## src/rtl/wdt_pkg.sv

```systemverilog
// wdt_pkg: shared types and constants for the watchdog bite controller.
//   wdt_bite_state_t : FSM state encoding (DISARMED=0, ARMED=1, WARN=2, BITE=3)
//   WDT_KEY1/WDT_KEY2: default two-key service sequence
//   WDT_STATE_W      : width of the exported state field
//   wdt_sat_inc8     : saturating 8-bit increment
package wdt_pkg;

  localparam int WDT_STATE_W = 2;

  localparam logic [7:0] WDT_KEY1 = 8'hA5;
  localparam logic [7:0] WDT_KEY2 = 8'h5A;

  typedef enum logic [WDT_STATE_W-1:0] {
    DISARMED = 2'd0,
    ARMED    = 2'd1,
    WARN     = 2'd2,
    BITE     = 2'd3
  } wdt_bite_state_t;

  function automatic logic [7:0] wdt_sat_inc8(input logic [7:0] v);
    return (v == 8'hFF) ? v : v + 8'd1;
  endfunction

endpackage

```

## src/rtl/wdt_bite_ctrl_if.sv

```systemverilog
// wdt_bite_ctrl_if: control/status bundle of the watchdog bite controller.
//   en          : arm request (level)
//   wdt_tick    : one-cycle timeout pulse from the watchdog counter
//   kick_valid  : service write strobe
//   kick_key    : service write data
//   wdt_clr     : one-cycle clear pulse back to the watchdog counter
//   irq         : warning interrupt (level)
//   sys_rst_req : system reset request pulse
//   state       : current FSM state
//   timeout_cnt : saturating count of accepted timeouts
// Modports: master drives the requests (software/counter side),
//           slave is the controller itself.
interface wdt_bite_ctrl_if;
  import wdt_pkg::*;

  logic                   en;
  logic                   wdt_tick;
  logic                   kick_valid;
  logic [7:0]             kick_key;
  logic                   wdt_clr;
  logic                   irq;
  logic                   sys_rst_req;
  logic [WDT_STATE_W-1:0] state;
  logic [7:0]             timeout_cnt;

  modport master (
    output en, wdt_tick, kick_valid, kick_key,
    input  wdt_clr, irq, sys_rst_req, state, timeout_cnt
  );

  modport slave (
    input  en, wdt_tick, kick_valid, kick_key,
    output wdt_clr, irq, sys_rst_req, state, timeout_cnt
  );

endinterface

```

## src/rtl/wdt_rst_stretch.sv

```systemverilog
// wdt_rst_stretch: loadable down-counter that stretches the bite into a
// fixed-width reset request.
//   clk, rst_n : clock, asynchronous active-low reset
//   start      : load len and begin the pulse
//   len        : pulse length minus one
//   busy       : registered, high for len+1 cycles after start
//   done       : high during the last busy cycle
module wdt_rst_stretch #(
  parameter  int RST_CYCLES = 16,
  localparam int CW         = $clog2(RST_CYCLES + 1)
) (
  input  logic          clk,
  input  logic          rst_n,
  input  logic          start,
  input  logic [CW-1:0] len,
  output logic          busy,
  output logic          done
);

  logic [CW-1:0] cnt;

  // Counting down from len to zero keeps busy high for len+1 cycles.
  always_ff @(posedge clk or negedge rst_n) begin
    if (!rst_n) begin
      busy <= 1'b0;
      cnt  <= '0;
    end else if (start) begin
      busy <= 1'b1;
      cnt  <= len;
    end else if (busy) begin
      if (cnt == '0) begin
        busy <= 1'b0;
      end else begin
        cnt <= cnt - 1'b1;
      end
    end
  end

  assign done = busy && (cnt == '0);

endmodule

```

## src/rtl/wdt_bite_ctrl.sv

```systemverilog
// wdt_bite_ctrl: two-stage watchdog response controller.
//   First unserviced timeout raises irq; a second timeout without a valid
//   KEY1/KEY2 service sequence asserts sys_rst_req for RST_CYCLES cycles.
//   A clear pulse is returned to the watchdog counter on arm, service and
//   bite exit.
// Parameters: RST_CYCLES (>=1), KEY1, KEY2.
// Ports:
//   clk   : clock, rising edge
//   rst_n : asynchronous active-low reset
//   bus   : wdt_bite_ctrl_if.slave (en, wdt_tick, kick_valid, kick_key in;
//           wdt_clr, irq, sys_rst_req, state, timeout_cnt out)
// Build option: WDT_BITE_LOCK_EN -- when defined, en is ignored once the
//   watchdog has been armed, until the next rst_n.
module wdt_bite_ctrl
  import wdt_pkg::*;
#(
  parameter int         RST_CYCLES = 16,
  parameter logic [7:0] KEY1       = WDT_KEY1,
  parameter logic [7:0] KEY2       = WDT_KEY2
) (
  input logic           clk,
  input logic           rst_n,
  wdt_bite_ctrl_if.slave bus
);

  localparam int            CW       = $clog2(RST_CYCLES + 1);
  localparam logic [CW-1:0] BITE_LEN = CW'(RST_CYCLES - 1);

  wdt_bite_state_t state_q, state_d;
  logic            irq_q, irq_d;
  logic            clr_q, clr_d;
  logic [7:0]      cnt_q, cnt_d;
  logic            k1_q, k1_d;
  logic            en_eff;
  logic            armed_like;
  logic            kick_hit;
  logic            kick_done;
  logic            tick_ok;
  logic            bite_start;
  logic            bite_busy;
  logic            bite_done;

`ifdef WDT_BITE_LOCK_EN
  // Leaving DISARMED is only possible through ARMED, so any other state
  // means the lock has engaged; only rst_n returns to DISARMED.
  assign en_eff = bus.en || (state_q != DISARMED);
`else
  assign en_eff = bus.en;
`endif

  assign armed_like = (state_q == ARMED) || (state_q == WARN);
  assign kick_hit   = bus.kick_valid && (bus.kick_key == KEY2) && k1_q;
  assign kick_done  = armed_like && kick_hit;

  wdt_rst_stretch #(
    .RST_CYCLES(RST_CYCLES)
  ) u_stretch (
    .clk  (clk),
    .rst_n(rst_n),
    .start(bite_start),
    .len  (BITE_LEN),
    .busy (bite_busy),
    .done (bite_done)
  );

  always_ff @(posedge clk or negedge rst_n) begin
    if (!rst_n) begin
      state_q <= DISARMED;
      irq_q   <= 1'b0;
      clr_q   <= 1'b0;
      cnt_q   <= 8'd0;
      k1_q    <= 1'b0;
    end else begin
      state_q <= state_d;
      irq_q   <= irq_d;
      clr_q   <= clr_d;
      cnt_q   <= cnt_d;
      k1_q    <= k1_d;
    end
  end

  // Priority inside ARMED/WARN: disarm, then kick completion, then tick.
  // A tick that loses to a kick or a disarm is not counted.
  always_comb begin
    state_d    = state_q;
    clr_d      = 1'b0;
    k1_d       = k1_q;
    tick_ok    = 1'b0;
    bite_start = 1'b0;

    if (!armed_like) begin
      k1_d = 1'b0;
    end else if (bus.kick_valid) begin
      k1_d = (bus.kick_key == KEY1) && !kick_hit;
    end

    unique case (state_q)
      DISARMED: begin
        if (bus.en) begin
          state_d = ARMED;
          clr_d   = 1'b1;
        end
      end
      ARMED, WARN: begin
        if (!en_eff) begin
          state_d = DISARMED;
        end else if (kick_done) begin
          state_d = ARMED;
          clr_d   = 1'b1;
        end else if (bus.wdt_tick) begin
          tick_ok = 1'b1;
          if (state_q == ARMED) begin
            state_d = WARN;
          end else begin
            state_d    = BITE;
            bite_start = 1'b1;
          end
        end
      end
      BITE: begin
        if (bite_done) begin
          state_d = ARMED;
          clr_d   = 1'b1;
        end
      end
      default: state_d = DISARMED;
    endcase

    cnt_d = tick_ok ? wdt_sat_inc8(cnt_q) : cnt_q;
    irq_d = (state_d == WARN);
  end

  assign bus.state       = state_q;
  assign bus.irq         = irq_q;
  assign bus.wdt_clr     = clr_q;
  assign bus.timeout_cnt = cnt_q;
  assign bus.sys_rst_req = bite_busy;

endmodule
```

## src/flat_wrapper.sv

```systemverilog
// flat-port wrapper written by rule: the top's interface ports become plain ports
module wdt_bite_ctrl_flat import wdt_pkg::*;
#(
  parameter int         RST_CYCLES = 16,
  parameter logic [7:0] KEY1       = WDT_KEY1,
  parameter logic [7:0] KEY2       = WDT_KEY2
)
  (clk, rst_n, bus_en, bus_wdt_tick, bus_kick_valid, bus_kick_key, bus_wdt_clr, bus_irq, bus_sys_rst_req, bus_state, bus_timeout_cnt);
  wdt_bite_ctrl_if bus_i ();
  input logic clk;
  input logic rst_n;
  input wire logic [$bits(bus_i.en)-1:0] bus_en;
  input wire logic [$bits(bus_i.wdt_tick)-1:0] bus_wdt_tick;
  input wire logic [$bits(bus_i.kick_valid)-1:0] bus_kick_valid;
  input wire logic [$bits(bus_i.kick_key)-1:0] bus_kick_key;
  output wire logic [$bits(bus_i.wdt_clr)-1:0] bus_wdt_clr;
  output wire logic [$bits(bus_i.irq)-1:0] bus_irq;
  output wire logic [$bits(bus_i.sys_rst_req)-1:0] bus_sys_rst_req;
  output wire logic [$bits(bus_i.state)-1:0] bus_state;
  output wire logic [$bits(bus_i.timeout_cnt)-1:0] bus_timeout_cnt;
  assign bus_i.en = bus_en;
  assign bus_i.wdt_tick = bus_wdt_tick;
  assign bus_i.kick_valid = bus_kick_valid;
  assign bus_i.kick_key = bus_kick_key;
  assign bus_wdt_clr = bus_i.wdt_clr;
  assign bus_irq = bus_i.irq;
  assign bus_sys_rst_req = bus_i.sys_rst_req;
  assign bus_state = bus_i.state;
  assign bus_timeout_cnt = bus_i.timeout_cnt;
  wdt_bite_ctrl #(.RST_CYCLES(RST_CYCLES), .KEY1(KEY1), .KEY2(KEY2)) u_core (.clk(clk), .rst_n(rst_n), .bus(bus_i));
endmodule
```

## config.mk

```make
export PLATFORM = ihp-sg13g2
export DESIGN_NAME = wdt_bite_ctrl_flat
export DESIGN_NICKNAME = d
export VERILOG_FILES = /design/src/rtl/wdt_pkg.sv /design/src/rtl/wdt_bite_ctrl_if.sv /design/src/rtl/wdt_rst_stretch.sv /design/src/rtl/wdt_bite_ctrl.sv /design/src/flat_wrapper.sv
export SDC_FILE = /design/constraint.sdc
export NUM_CORES = 1
export LEC_CHECK = 0
export BUFFER_PORTS_ARGS = -buffer_cell sg13g2_buf_2
export CORE_MARGIN = 20
export CORE_UTILIZATION = 45
export CTS_CLUSTER_DIAMETER = 50
export CTS_CLUSTER_SIZE = 4
export DETAILED_ROUTE_END_ITERATION = 7
export PLACE_DENSITY = 0.76
export SETUP_SLACK_MARGIN = 0.4
export SKIP_LAST_GASP = 1
export SLEW_MARGIN = 20
export SYNTH_ARGS = -nofsm -noshare
export SYNTH_HDL_FRONTEND = slang
export SYNTH_SLANG_ARGS = --single-unit
```

## constraint.sdc

```tcl
create_clock -name clk -period 1.35 [get_ports clk]
set_input_delay 0.135 -clock clk [delete_from_list [all_inputs] [get_ports clk]]
set_output_delay 0.135 -clock clk [all_outputs]
set_load 0.005 [all_outputs]
```

After elaboration in Yosys (flattened, before gate mapping). Cells that the tools add are included.

Register bits: 19.

Add/sub/neg operators: 2. Equal/unequal tests: 9. Muxes and demuxes: 29. Bitwise operators: 1. Reduce and logical (&&, ||, !) cells: 13.

Operators with widths (count): $mux 1 (19); $eq 8x8->1 const B (2); $mux 5 (3); $mux 2 (5); $add 8x1->8 const B (1); $eq 8x7->1 const B (1); $eq 2x2->1 const B (3); $pmux 2 s3 (1); $logic_and 1x1->1 (5); $logic_not 5->1 (1); $sub 5x1->5 const B (1); $reduce_and 2->1 (2); $pmux 1 s3 (1); $eq 2x1->1 const B (1); $logic_not 2->1 (1); $ne 2x1->1 const B (1); $ne 2x2->1 const B (1); $reduce_bool 2->1 (1); $reduce_or 2->1 (1); $logic_not 1->1 (1); $logic_or 1x1->1 (1); $not 1->1 (1).

Logic depth before layout (Yosys ltp). Gate-level depths: netlist of the first run.

Depth in word-level cells: 9. Mapped depth: 5. Gate-level depth less buffers: 4.

Cells and area by module. Synthesis of the first run repeated with hierarchy kept, for this count alone.

Cells, all modules: 114. Area total of the unflattened synthesis: 1859.6 sq um.

Modules (own cells, without submodules): wdt_bite_ctrl (instances 1, cells each 72, area an instance 1239.2 sq um); wdt_rst_stretch (instances 1, cells each 42, area an instance 620.4 sq um).

Worst setup path before layout of the first run. No wires, ideal clock.

Kind: reg2reg. From: register u_core.state_q[1] (netlist: u_core.bus.state[1]). To: register u_core.cnt_q[5] (netlist: u_core.bus.timeout_cnt[5]). Library setup time: 0.118 ns. Arrival: 0.874 ns. Data required time: 1.232 ns. Path slack: 0.358 ns. Cell stages (with the launch flop): 5. Clock period less this slack: 0.992 ns. Cells stage by stage: dfrbpq_1 xor2_1 and4_2 nand4_1 mux2_1.

Longest elaborated chain between the ends: 7. Elaborated cells between the ends (all ways): 9. Classes of those cells: eq/ne: 2; mux: 3; reduce/logical: 4.

RTL lines: from (decl) (RTL line wdt_bite_ctrl.sv:29) `wdt_bite_state_t state_q, state_d;`; from (signal assigned) (RTL line wdt_bite_ctrl.sv:74) `state_q <= state_d;`; $eq 2x1->1 or $eq 2x2->1 (tied branches) (RTL line wdt_bite_ctrl.sv:51, wdt_bite_ctrl.sv:97); $logic_or 1x1->1 (RTL line wdt_bite_ctrl.sv:51) `assign armed_like = (state_q == ARMED) || (state_q == WARN);`; $logic_and 1x1->1 (RTL line wdt_bite_ctrl.sv:53) `assign kick_done = armed_like && kick_hit;`; $mux 1 (RTL line wdt_bite_ctrl.sv:107) `end else if (kick_done) begin`; $mux 1 (RTL line wdt_bite_ctrl.sv:105) `if (!en_eff) begin`; $mux 1 (*) (RTL line wdt_bite_ctrl.sv:97) `unique case (state_q)`; $reduce_and 2->1 (no source line) (*); to (signal assigned) (RTL line wdt_bite_ctrl.sv:77) `cnt_q <= cnt_d;`; to (decl) (RTL line wdt_bite_ctrl.sv:32) `logic [7:0] cnt_q, cnt_d;`.

Every way passes the cells marked *; elsewhere a longest branch is shown, timed or not. A chain may end at the register's enable or synchronous reset.

Worst setup path after layout of the first run. Same ends and word-level chain as after synthesis.

==> metrics.md, run 1 <==
| Metric | Value |
|---|---|
| Status | complete, no violations |
| Worst Tran Pin Value | roughly 0.22 ns |
| Placed cell count | between 100 and 150 |
| Leakage | between 90 and 100 nW |
| Internal power | 1.321 mW |
| Synth warnings | 1 |
| Worst path cell trace | xor2_1 > and4_2 > nand4_1 > mux2_1 |
| Worst min-delay path class | input port to register |
| Highest ir drop seen on vdd | approximately 4.9 mV |
| Vias per cell | around 6.1 |
| Post-synth top area share | 0.5192 |
| Total track usage | 0.04504 |
| CTS Buf Count | 5 |
| Seq pwr share | 0.628 |
| Die Footprint | about 11000 um^2 |
| Slew HR | 0.9121 |
| Initial DRC count | 27 |
| Hold path depth | 3 |
| Area delta synth->final | 20.65% |
| Sw frac | 0.2460 |
| CTS tree | built |
| Setup TNS | 0 ns |
| Vias in the first global route | 886 |
| Setup violators final | 0 |
| Hold Vio Cnt, Final | 0 |
| Area of the multi-input gates | 829.2 um^2 |
| Skew-Pair Late Insertion Delay | about 0.19 ns |
| Num tapcells | 0 |
| Hold Slack | around 0.12 ns |
| Clock power share | 0.125 |
| RSZ-0062 raised after global routing | true |
| Die Width | approximately 100 um |
| Worst EP required | 1.42 ns |
| Top-Level Pins | 26 |
| First-pass GRT wire length | 5.220 mm |
| Gr ovfl total | 0 |
| Fmax | 1046 MHz |
| Commonest non-fill, non-tap cell in the layout | buf_2 |
| Period Utilization, post-route | 0.7084 |
| WP data arrival | around 1.0 ns |
| Register area share after synthesis | 0.5192 |
| Place WS | about 0.29 ns |
| Post-Syn Area | roughly 1800 um^2 |
| Syn Inst Count | 101 |
| Max_cap viols | 0 |
| Share of layout cells above drive strength 1 | 0.2797 |
| Core ar. | between 3000 and 4000 um^2 |
| Number of cell rows | 15 |
| Psw | roughly 0.43 mW |
| Final cell count without fillers | between 100 and 150 |
| Distinct cells, synth | 25 |
| Clock Skews | 0.009013 ns |
| Storage element area | between 900 and 1000 um^2 |
| Number of routed nets with antenna violations | 0 |
| Crit path kind | register to register |
| Critical path's largest stage delay | ~0.21 ns |
| PD cells | 809.9 nW/um^2 |
| CTS max path bufs | 2 |
| Max-fanout violation count | 0 |
| GPL Wtd Cong | between 0.5 and 0.6 |
| Residual DRC | 0 |
| Pins Over Slew Limit | 0 |
| H-tree depth | 2 |
| NumNets Final | between 150 and 200 |
| Drt wl/cell | 23.63 um |
| Initial antenna violation count | 0 |
| Critical path capture point type | register |
| Setup WS post-layout | just under 0.4 ns |
| Clock transition at path regs | approximately 0.06 ns |
| Detail Placement HPWL | between 2 and 2.5 mm |
| DRT Pass-1 Iters | 4 |
| Ant. Diodes | 0 |
| Worst Reg-to-Reg Cells | 4 |
| Minimum clock period | around 0.96 ns |
| Port buffer count | 25 |
| Synth area leader | dfrbpq_1 |
| Crit-path max FO | 5 |
| Synth top area cells | dfrbpq_1 (52%), nand3_1 (6.1%), nand2b_1 (4.6%) |
| Most frequent cells in the layout | buf_2 (33), dfrbpq_1 (17), nand3_1 (12) |
| CP Launch Type | register |
| Clk sinks | 19 |
| Layout fillers | 190 |
| #FFs+latches synth | 19 |
| Routed wire length | approximately 3.4 mm |
| Die Ht | ~100 um |
| Avg Cell Area, Syn | approximately 18 um^2 |
| CTS Root Cell | buf_2 |
| Syn_nets | between 100 and 150 |
| Starting Density | 0.5028 |
| Gate power share | 0.247 |
| DR vias | between 800 and 900 |
| Largest net degree at the start of global routing | 9 |
| Worst path slowest cell | dfrbpq_2 |
-- cells in the mapped netlist --
cell      count
xor2_1        1
nor4_1        1
nand2_1       8
xnor2_1       5
buf_8         1
nor4_2        1
nor2_1        3
a21oi_1       6
nor2b_1       1
nand4_1       3
nand3_1      12
and2_1        3
mux2_1        3
nand3b_1      2
and3_1        1
or3_1         1
and4_2        1
nand2b_1      9
o21ai_1       6
and4_1        5
inv_1         4
nor3_1        3
a21o_1        1
dfrbpq_1     19
or4_1         1
-- through the flow --
stage	utilization	total power [mW]	area, um^2
detailed placement	0.5669	1.505	2021
CTS	0.5959	1.741	2125
floorplan	-	1.334	1796
global placement	0.5669	1.497	2021
finish	0.6066	1.752	2163
global route	0.6066	1.844	2163
-- power by group through the flow --
stage	Clock [mW]	Combinational, mW	Sequential [mW]
after floorplan	0	0.228	1.11
after global placement	0	0.376	1.12
after detailed placement	0	0.375	1.13
after CTS	0.224	0.419	1.10
after global routing	0.246	0.479	1.12
final	0.219	0.432	1.10
-- sequential cells by signal, summed over array words and instances, names as in the netlist --
signal	flops
u_core.bus.state	2
u_core.bus.irq	1
u_core.bus.wdt_clr	1
u_core.k1_q	1
u_core.u_stretch.cnt	5
u_core.bus.timeout_cnt	8
u_core.u_stretch.busy	1
-- layout make-up --
class | instances | share of cell area
inverters | 4 | 0.01007
flip-flops and latches | 19 | 0.4320
clock buffers | 7 | 0.02768
multi-input cells | 77 | 0.3834
clock inverters | 1 | 0.002517
repair buffers | 35 | 0.1443
-- critical path: cells and delay by family, from the launching register on --
kind,cells,cell delay (ns)
mux,1,0.16
flops,1,0.21
simple gates,2,0.33
xor+xnor,1,0.13
-- what timing repair did --
| item | 4_1_cts | 5_1_grt |
|---|---|---|
| hold buffers | 0 | 0 |
| gates resized for setup | 1 | 3 |
| pin swaps | 3 | 9 |
| setup endpoints to repair | 9 | 14 |
| setup buffers | 3 | 4 |
-- cells by family (layout without fill, tap and decap cells) --
group / Yosys count / in the layout / synth area share
AO/OA/AOI/OAI: 13 / 13 / 0.06781
XOR/XNOR: 6 / 6 / 0.04858
flip-flops: 19 / 19 / 0.5192
buffers and inverters: 5 / 47 / 0.02530
multiplexers: 3 / 3 / 0.03036
AND/OR/NAND/NOR: 55 / 55 / 0.3087
-- path summary, 6_finish.rpt --
path                                           startpoint                         to  slack (ns)
min in group asynchronous                           rst_n    u_core.u_stretch.cnt[1]        0.18
max in group asynchronous                           rst_n  u_core.bus.timeout_cnt[5]        0.87
worst max-delay path                  u_core.bus.state[1]  u_core.bus.timeout_cnt[5]        0.39
worst max register to register        u_core.bus.state[1]  u_core.bus.timeout_cnt[5]        0.39
worst min register to register  u_core.bus.timeout_cnt[3]  u_core.bus.timeout_cnt[3]        0.32
worst min-delay path                       bus_kick_valid                u_core.k1_q        0.12
-- per-layer routing --
metal   routed length, um  vias to the layer above  GRT usage
Metal3               1566                       12    0.07695
Metal4                 29                        0          0
Metal1                  -                      463          -
Metal5                  0                        -          0
Metal2               1783                      396     0.1068
(Power assumes the default switching activity.)
==> run 2, diff against run 1 <==
==> constraint.sdc (replaced) <==
create_clock -name clk -period 1 [get_ports clk]
set_input_delay 0.1 -clock clk [delete_from_list [all_inputs] [get_ports clk]]
set_output_delay 0.1 -clock clk [all_outputs]
set_load 0.005 [all_outputs]
==> run 2 against run 1 <==
Net effect:
- global-route usage is 0.86 points higher
- critical endpoint unchanged
- total power is 53% higher
- wire length rose by 17%
- via count grew 13%
- largest power group unchanged
==> metrics.md, run 2 (synthesis results as in run 1) <==
| Metric | Value |
|---|---|
| Sw frac | 0.2512 (was 0.2460) |
| Final Cell Area | 2529 um^2 (was 2163 um^2) |
| Top-Level Pins | 26 (unchanged) |
| Placed cell count | 135 (was 128) |
| Clock transition at path regs | 0.06 ns (about the same) |
| H-tree depth | 2 (unchanged) |
| Total track usage | 0.05362 (was 0.04504) |
| Largest net degree at the start of global routing | 9 (unchanged) |
| R2R setup slack | 0.02 ns (was 0.39 ns) |
| WP data arrival | 1.05 ns (was 1.03 ns) |
| WL Metal2 | 2.126 mm (was 1.783 mm) |
| Hold Buf Count CTS | 0 (unchanged) |
| Starting Density | 0.5028 (unchanged) |
| Commonest non-fill, non-tap cell in the layout | buf_2 (unchanged) |
| CTS Buf Count | 5 (unchanged) |
| DR vias | 986 (was 871) |
| Detail Placement HPWL | 2.741 mm (was 2.479 mm) |
| Worst EP required | 1.08 ns (was 1.42 ns) |
| Largest register FFs | 8 (unchanged) |
| Number of cell rows | 15 (unchanged) |
| CTS Root Cell | buf_2 (unchanged) |
| Pins Over Slew Limit | 0 (unchanged) |
| Metal4 Routed Length | 123 um (was 29 um) |
| Setup violators final | 0 (unchanged) |
| Max_cap viols | 0 (unchanged) |
| Hold Vio Cnt, Final | 0 (unchanged) |
| Drt wl/cell | 23.49 um (was 23.63 um) |
| Reg2reg end | u_core.bus.timeout_cnt[5] (unchanged) |
| Setup TNS | 0 ns (unchanged) |
| CTS tree | built (unchanged) |
| Most frequent cells in the layout | buf_2 (32), buf_1 (28), nand3_1 (12), dfrbpq_2 (11), nand2b_1 (9) (was buf_2 (33), dfrbpq_1 (17), nand3_1 (12)) |
| Max-fanout violation count | 0 (unchanged) |
| Skew-Pair Late Insertion Delay | 0.19 ns (about the same) |
| Vias in the first global route | 974 (was 886) |
| Vias per cell | 5.834 (was 6.091) |
| Reg2reg start | u_core.bus.state[1] (unchanged) |
| Share of layout cells above drive strength 1 | 0.3491 (was 0.2797) |
| Gr ovfl total | 0 (unchanged) |
| Final cell count without fillers | 169 (was 143) |
| Hold path start | bus_kick_valid (unchanged) |
| First-pass GRT wire length | 6.120 mm (was 5.220 mm) |
| Gate power share | 0.330 (was 0.247) |
| Num tapcells | 0 (unchanged) |
| Die Ht | 103.1 um (unchanged) |
| Core ar. | 3565 um^2 (unchanged) |
| Initial antenna violation count | 0 (unchanged) |
| Fmax | 1025 MHz (was 1046 MHz) |
| Ant. Diodes | 0 (unchanged) |
| CTS max path bufs | 2 (unchanged) |
| Critical path capture point type | register (unchanged) |
| Leakage | 83.53 nW (was 98.04 nW) |
| Number of routed nets with antenna violations | 0 (unchanged) |
| NumNets Final | 181 (was 155) |
| Metal3 WL | 1.719 mm (was 1.566 mm) |
| Die Width | 103.1 um (unchanged) |
| Area delta synth->final | 41.09% (was 20.65%) |
| Status | complete, no violations (unchanged) |
| Minimum clock period | 0.9753 ns (was 0.9563 ns) |
| Final Util | 0.7094 (was 0.6066) |
| Residual DRC | 0 (unchanged) |
| Min-Delay Endpoint | u_core.k1_q (unchanged) |
| PD cells | 1058 nW/um^2 (was 809.9 nW/um^2) |
| Crit-path max FO | 5 (unchanged) |
| DRT Pass-1 Iters | 4 (unchanged) |
| Hold path depth | 3 (unchanged) |
| Worst min-delay path class | input port to register (unchanged) |
| Seq pwr share | 0.561 (was 0.628) |
| Die Footprint | 10630 um^2 (unchanged) |
| Dpl cell area | 2088 um^2 (was 2021 um^2) |
| Internal power | 2.004 mW (was 1.321 mW) |
| Period Utilization, post-route | 0.9753 (was 0.7084) |
| Highest ir drop seen on vdd | 14.05 mV (was 4.891 mV) |
| Clock Skews | 0.007338 ns (was 0.009013 ns) |
| Clk sinks | 19 (unchanged) |
| Worst Reg-to-Reg Cells | 4 (unchanged) |
| Worst Tran Pin Value | 0.2213 ns (was 0.2204 ns) |
| GPL Wtd Cong | 0.5596 (was 0.5511) |
| Initial DRC count | 34 (was 27) |
| Slew HR | 0.9118 (was 0.9121) |
| Psw | 0.6723 mW (was 0.4310 mW) |
| Crit path kind | register to register (unchanged) |
| Routed wire length | 3.969 mm (was 3.379 mm) |
| Clock power share | 0.109 (was 0.125) |
| CP Launch Type | register (unchanged) |
| Port buffer count | 25 (unchanged) |
| RSZ-0062 raised after global routing | true (unchanged) |
## run 2: cell count changes in the layout (fill, tap and decap cells not counted), moves of 3 or more
cell / previous run / this run
buf_1: 8 / 28
dfrbpq_1: 17 / 8
dfrbpq_2: 2 / 11
buf_8: 0 / 7
a21oi_1: 6 / 3
a21oi_2: 0 / 3
## run 2: worst max-delay path by stage
stage	endpoint	from	cells past startpoint	slack [ns]
2_1_floorplan	u_core.bus.timeout_cnt[5]	u_core.bus.state[0]	4	0.09
5_1_grt	u_core.bus.timeout_cnt[5]	u_core.bus.state[0]	4	-0.03
4_1_cts	u_core.bus.timeout_cnt[6]	u_core.bus.state[1]	4	0.09
3_5_place_dp	u_core.bus.timeout_cnt[6]	bus_kick_key[7]	6	-0.01
3_3_place_gp	u_core.bus.timeout_cnt[6]	bus_kick_key[7]	6	0.04
6_report	u_core.bus.timeout_cnt[5]	u_core.bus.state[1]	4	0.02
## run 2: through the flow
stage	hold WS, ns	power [mW]	setup slack, ns
2_1_floorplan	0.1855	1.815	0.09079
3_3_place_gp	0.2888	2.058	0.04449
3_5_place_dp	0.2894	2.090	-0.01240
4_1_cts	0.07810	2.564	0.09460
5_1_grt	0.08869	2.807	-0.02755
6_report	0.1008	2.677	0.02469
## run 2: power groups by stage
stage / clock network (mW) / logic (mW) / registers, mW
global placement: 0 / 0.556 / 1.50
detailed placement: 0 / 0.575 / 1.51
floorplan: 0 / 0.315 / 1.50
CTS: 0.301 / 0.764 / 1.50
finish: 0.293 / 0.883 / 1.50
global route: 0.324 / 0.961 / 1.52
## run 2: layer usage
| layer | vias to the layer above | share of wire | GRT usage |
|---|---|---|---|
| Metal1 | 509 | - | - |
| Metal4 | 0 | 0.031 | 0 |
| Metal3 | 23 | 0.43 | 0.08305 |
| Metal2 | 454 | 0.54 | 0.1386 |
| Metal5 | - | 0 | 0 |
## run 2: critical path: stages, from the launching register on
cell and delay, ns:
dfrbpq_2 0.21, xor2_1 0.12, and4_2 0.21, nand4_1 0.15
mux2_1 0.18
## run 2: final cells by class
cell class              instances  area (um^2)
fillers                       168         1036
flip-flops and latches         19        950.7
multi-input cells              77        847.3
repair buffers                 61        644.1
clock buffers                   7        59.88
inverters                       4        21.77
clock inverters                 1        5.443
## run 2: what timing repair did
action | in CTS | in global routing
gates resized for setup | 21 | 9
endpoints found under the setup margin | 28 | 31
setup buffers | 16 | 10
pin swaps | 11 | 2
==> run 3, diff against run 2 <==
--- a/config.mk
+++ b/config.mk
@@ -5,7 +5,7 @@
 export SDC_FILE = /design/constraint.sdc
 export NUM_CORES = 1
 export LEC_CHECK = 0
-export BUFFER_PORTS_ARGS = -buffer_cell sg13g2_buf_2
+export BUFFER_PORTS_ARGS = -buffer_cell sg13g2_buf_1
 export CORE_MARGIN = 20
 export CORE_UTILIZATION = 45
 export CTS_CLUSTER_DIAMETER = 50
==> run 3 against run 2 <==
Net effect:
- the flow now finishes with violations (negative setup slack)
- setup slack worse by 0.025 ns
- design area down 1.7%
- non-clock buffer count increased by 2
- clock power about the same
- critical path depth stayed put
- clock skew is 0.0048 ns higher
- sequential share of layout area up 0.66 points
- largest cell class unchanged
==> metrics.md, run 3 (synthesis results as in run 1) <==
| Metric | Value |
|---|---|
| Status | complete, but fails checks (was complete, no violations) |
| Violated checks | negative setup slack |
| Minimum clock period | 1.001 ns (was 0.9753 ns) |
| Share of layout cells above drive strength 1 | 0.2632 (was 0.3491) |
| Most frequent cells in the layout | buf_1 (46), buf_2 (18), nand3_1 (12), dfrbpq_2 (11), nand2b_1 (9) (was buf_2 (32), buf_1 (28), nand3_1 (12), dfrbpq_2 (11), nand2b_1 (9)) |
| Dpl cell area | 2045 um^2 (was 2088 um^2) |
| Layout fillers | 160 (was 168) |
| CTS max path bufs | 2 (unchanged) |
| Place WS | -0.002923 ns (was -0.01240 ns) |
| Vias in the first global route | 948 (was 974) |
| Clock Skews | 0.01218 ns (was 0.007338 ns) |
| RSZ-0062 raised after global routing | true (unchanged) |
| Critical path capture point type | register (unchanged) |
| DRT Pass-1 Iters | 4 (unchanged) |
| WP buf/inv | 0 (unchanged) |
| PD cells | 1112 nW/um^2 (was 1058 nW/um^2) |
| Die Width | 103.1 um (unchanged) |
| Core ar. | 3565 um^2 (unchanged) |
| Die Ht | 103.1 um (unchanged) |
| NumNets Final | 183 (was 181) |
| Worst Tran Pin Value | 0.2232 ns (was 0.2213 ns) |
| Largest register FFs | 8 (unchanged) |
| Initial antenna violation count | 0 (unchanged) |
| Worst min-delay path class | input port to register (unchanged) |
| Final Cell Area | 2486 um^2 (was 2529 um^2) |
| Max_cap viols | 0 (unchanged) |
| Gr ovfl total | 0 (unchanged) |
| Area delta synth->final | 38.66% (was 41.09%) |
| Final cell count without fillers | 171 (was 169) |
| Commonest non-fill, non-tap cell in the layout | buf_1 (was buf_2) |
| Largest delay share family, worst path | simple AND/OR/NAND/NOR gates (unchanged) |
| Worst EP required | 1.07 ns (was 1.08 ns) |
| Placed cell count | 135 (unchanged) |
| Setup WS post-layout | -0.0007251 ns (was 0.02469 ns) |
| First-pass GRT wire length | 5.752 mm (was 6.120 mm) |
| Hold Vio Cnt, Final | 0 (unchanged) |
| GPL Wtd Cong | 0.5543 (was 0.5596) |
| Metal3 WL | 1.699 mm (was 1.719 mm) |
| H-tree depth | 2 (unchanged) |
| Worst path cell trace | xor2_1 > and4_2 > nand3_1 > mux2_1 (was xor2_1 > and4_2 > nand4_1 > mux2_1) |
| WP data arrival | 1.07 ns (was 1.05 ns) |
| Storage element area | 950.7 um^2 (unchanged) |
| Routed wire length | 4.082 mm (was 3.969 mm) |
| Clock transition at path regs | 0.06 ns (about the same) |
| Hold Buf Count CTS | 0 (unchanged) |
| Hold path depth | 3 (unchanged) |
| Slew HR | 0.9110 (was 0.9118) |
| CTS Buf Count | 5 (unchanged) |
| Starting Density | 0.5028 (unchanged) |
| Number of routed nets with antenna violations | 0 (unchanged) |
| Top-Level Pins | 26 (unchanged) |
| Period Utilization, post-route | 1.001 (was 0.9753) |
| Worst path slowest cell | dfrbpq_2 (unchanged) |
| Crit path kind | register to register (unchanged) |
| Detail Placement HPWL | 2.655 mm (was 2.741 mm) |
| Max-fanout violation count | 0 (unchanged) |
| Clk sinks | 19 (unchanged) |
| Worst Setup SP | u_core.bus.state[1] (unchanged) |
| Total track usage | 0.04894 (was 0.05362) |
| R2R setup slack | -0.0007 ns (was 0.02 ns) |
| Residual DRC | 0 (unchanged) |
| Area of the multi-input gates | 856.4 um^2 (was 847.3 um^2) |
| Die Footprint | 10630 um^2 (unchanged) |
| Vias per cell | 6.158 (was 5.834) |
| Reg2reg start | u_core.bus.state[1] (unchanged) |
| Critical path's largest stage delay | 0.22 ns (was 0.21 ns) |
| Skew-Pair Late Insertion Delay | 0.19 ns (about the same) |
| Hold path start | bus_kick_valid (unchanged) |
| Reg2reg end | u_core.bus.timeout_cnt[6] (was u_core.bus.timeout_cnt[5]) |
| Power after layout | 2.763 mW (was 2.677 mW) |
| Ant. Diodes | 0 (unchanged) |
| Metal4 Routed Length | 301 um (was 123 um) |
| WL Metal2 | 2.072 mm (was 2.126 mm) |
| Worst Reg-to-Reg Cells | 4 (unchanged) |
| Fmax | 999.3 MHz (was 1025 MHz) |
| Number of cell rows | 15 (unchanged) |
| Pins Over Slew Limit | 0 (unchanged) |
| Leakage | 86.27 nW (was 83.53 nW) |
| Setup violators final | 1 (was 0) |
| Final Util | 0.6972 (was 0.7094) |
| Largest net degree at the start of global routing | 9 (unchanged) |
| Num tapcells | 0 (unchanged) |
| Drt wl/cell | 23.87 um (was 23.49 um) |
| CTS tree | built (unchanged) |
| Initial DRC count | 79 (was 34) |
| Min-Delay Endpoint | u_core.k1_q (unchanged) |
| DR vias | 1053 (was 986) |
| CP Launch Type | register (unchanged) |
| CTS Root Cell | buf_2 (unchanged) |
| Crit-path max FO | 5 (unchanged) |
| Highest ir drop seen on vdd | 8.313 mV (was 14.05 mV) |
| Port buffer count | 25 (unchanged) |
run 3: layer usage:
metal   vias to the layer above  share of wire  track usage
Metal5                        -         0.0024            0
Metal2                      489           0.51       0.1264
Metal3                       48           0.42      0.07593
Metal4                        2          0.074            0
Metal1                      514              -            -
run 3: area by class of cell:
class | instances | share of cell area
repair buffers | 63 | 0.2380
flip-flops and latches | 19 | 0.3825
inverters | 4 | 0.008759
clock buffers | 7 | 0.02409
clock inverters | 1 | 0.002190
multi-input cells | 77 | 0.3445
run 3: worst max-delay path by stage:
stage	depth (start not counted)	endpoint	slack (ns)
floorplan	4	u_core.bus.timeout_cnt[5]	0.09
global placement	6	u_core.bus.timeout_cnt[6]	0.05
detailed placement	6	u_core.bus.timeout_cnt[6]	-0.003
global route	5	u_core.bus.timeout_cnt[1]	-0.02
CTS	5	u_core.bus.timeout_cnt[1]	0.05
finish	4	u_core.bus.timeout_cnt[6]	-0.0007
run 3: worst register-to-register path: cells and delay by family (launching register included):
| family | cells | stage delay [ns] |
|---|---|---|
| AND/OR/NAND/NOR | 2 | 0.36 |
| multiplexers | 1 | 0.17 |
| XOR/XNOR | 1 | 0.13 |
| flip-flops | 1 | 0.22 |
run 3: power by group:
group / internal (mW) / total [mW] / switching [mW]
clock: 0.125 / 0.294 / 0.169
combinational: 0.565 / 0.961 / 0.397
sequential: 1.36 / 1.51 / 0.146
total: 2.05 / 2.76 / 0.711
run 3: stage by stage:
step                      hold WS, ns  setup TNS (ns)
final                          0.1008      -0.0007251
after global routing           0.1030        -0.06663
after CTS                      0.1018               0
after detailed placement       0.2982       -0.002923
after global placement         0.2924               0
after floorplan                0.1855               0
run 3: what timing repair did:
action                     4_1_cts  5_1_grt
pin swaps                        8        7
setup buffers                   14       14
cloned                           0        0
resized for setup               12       24
setup endpoints to repair       27       31
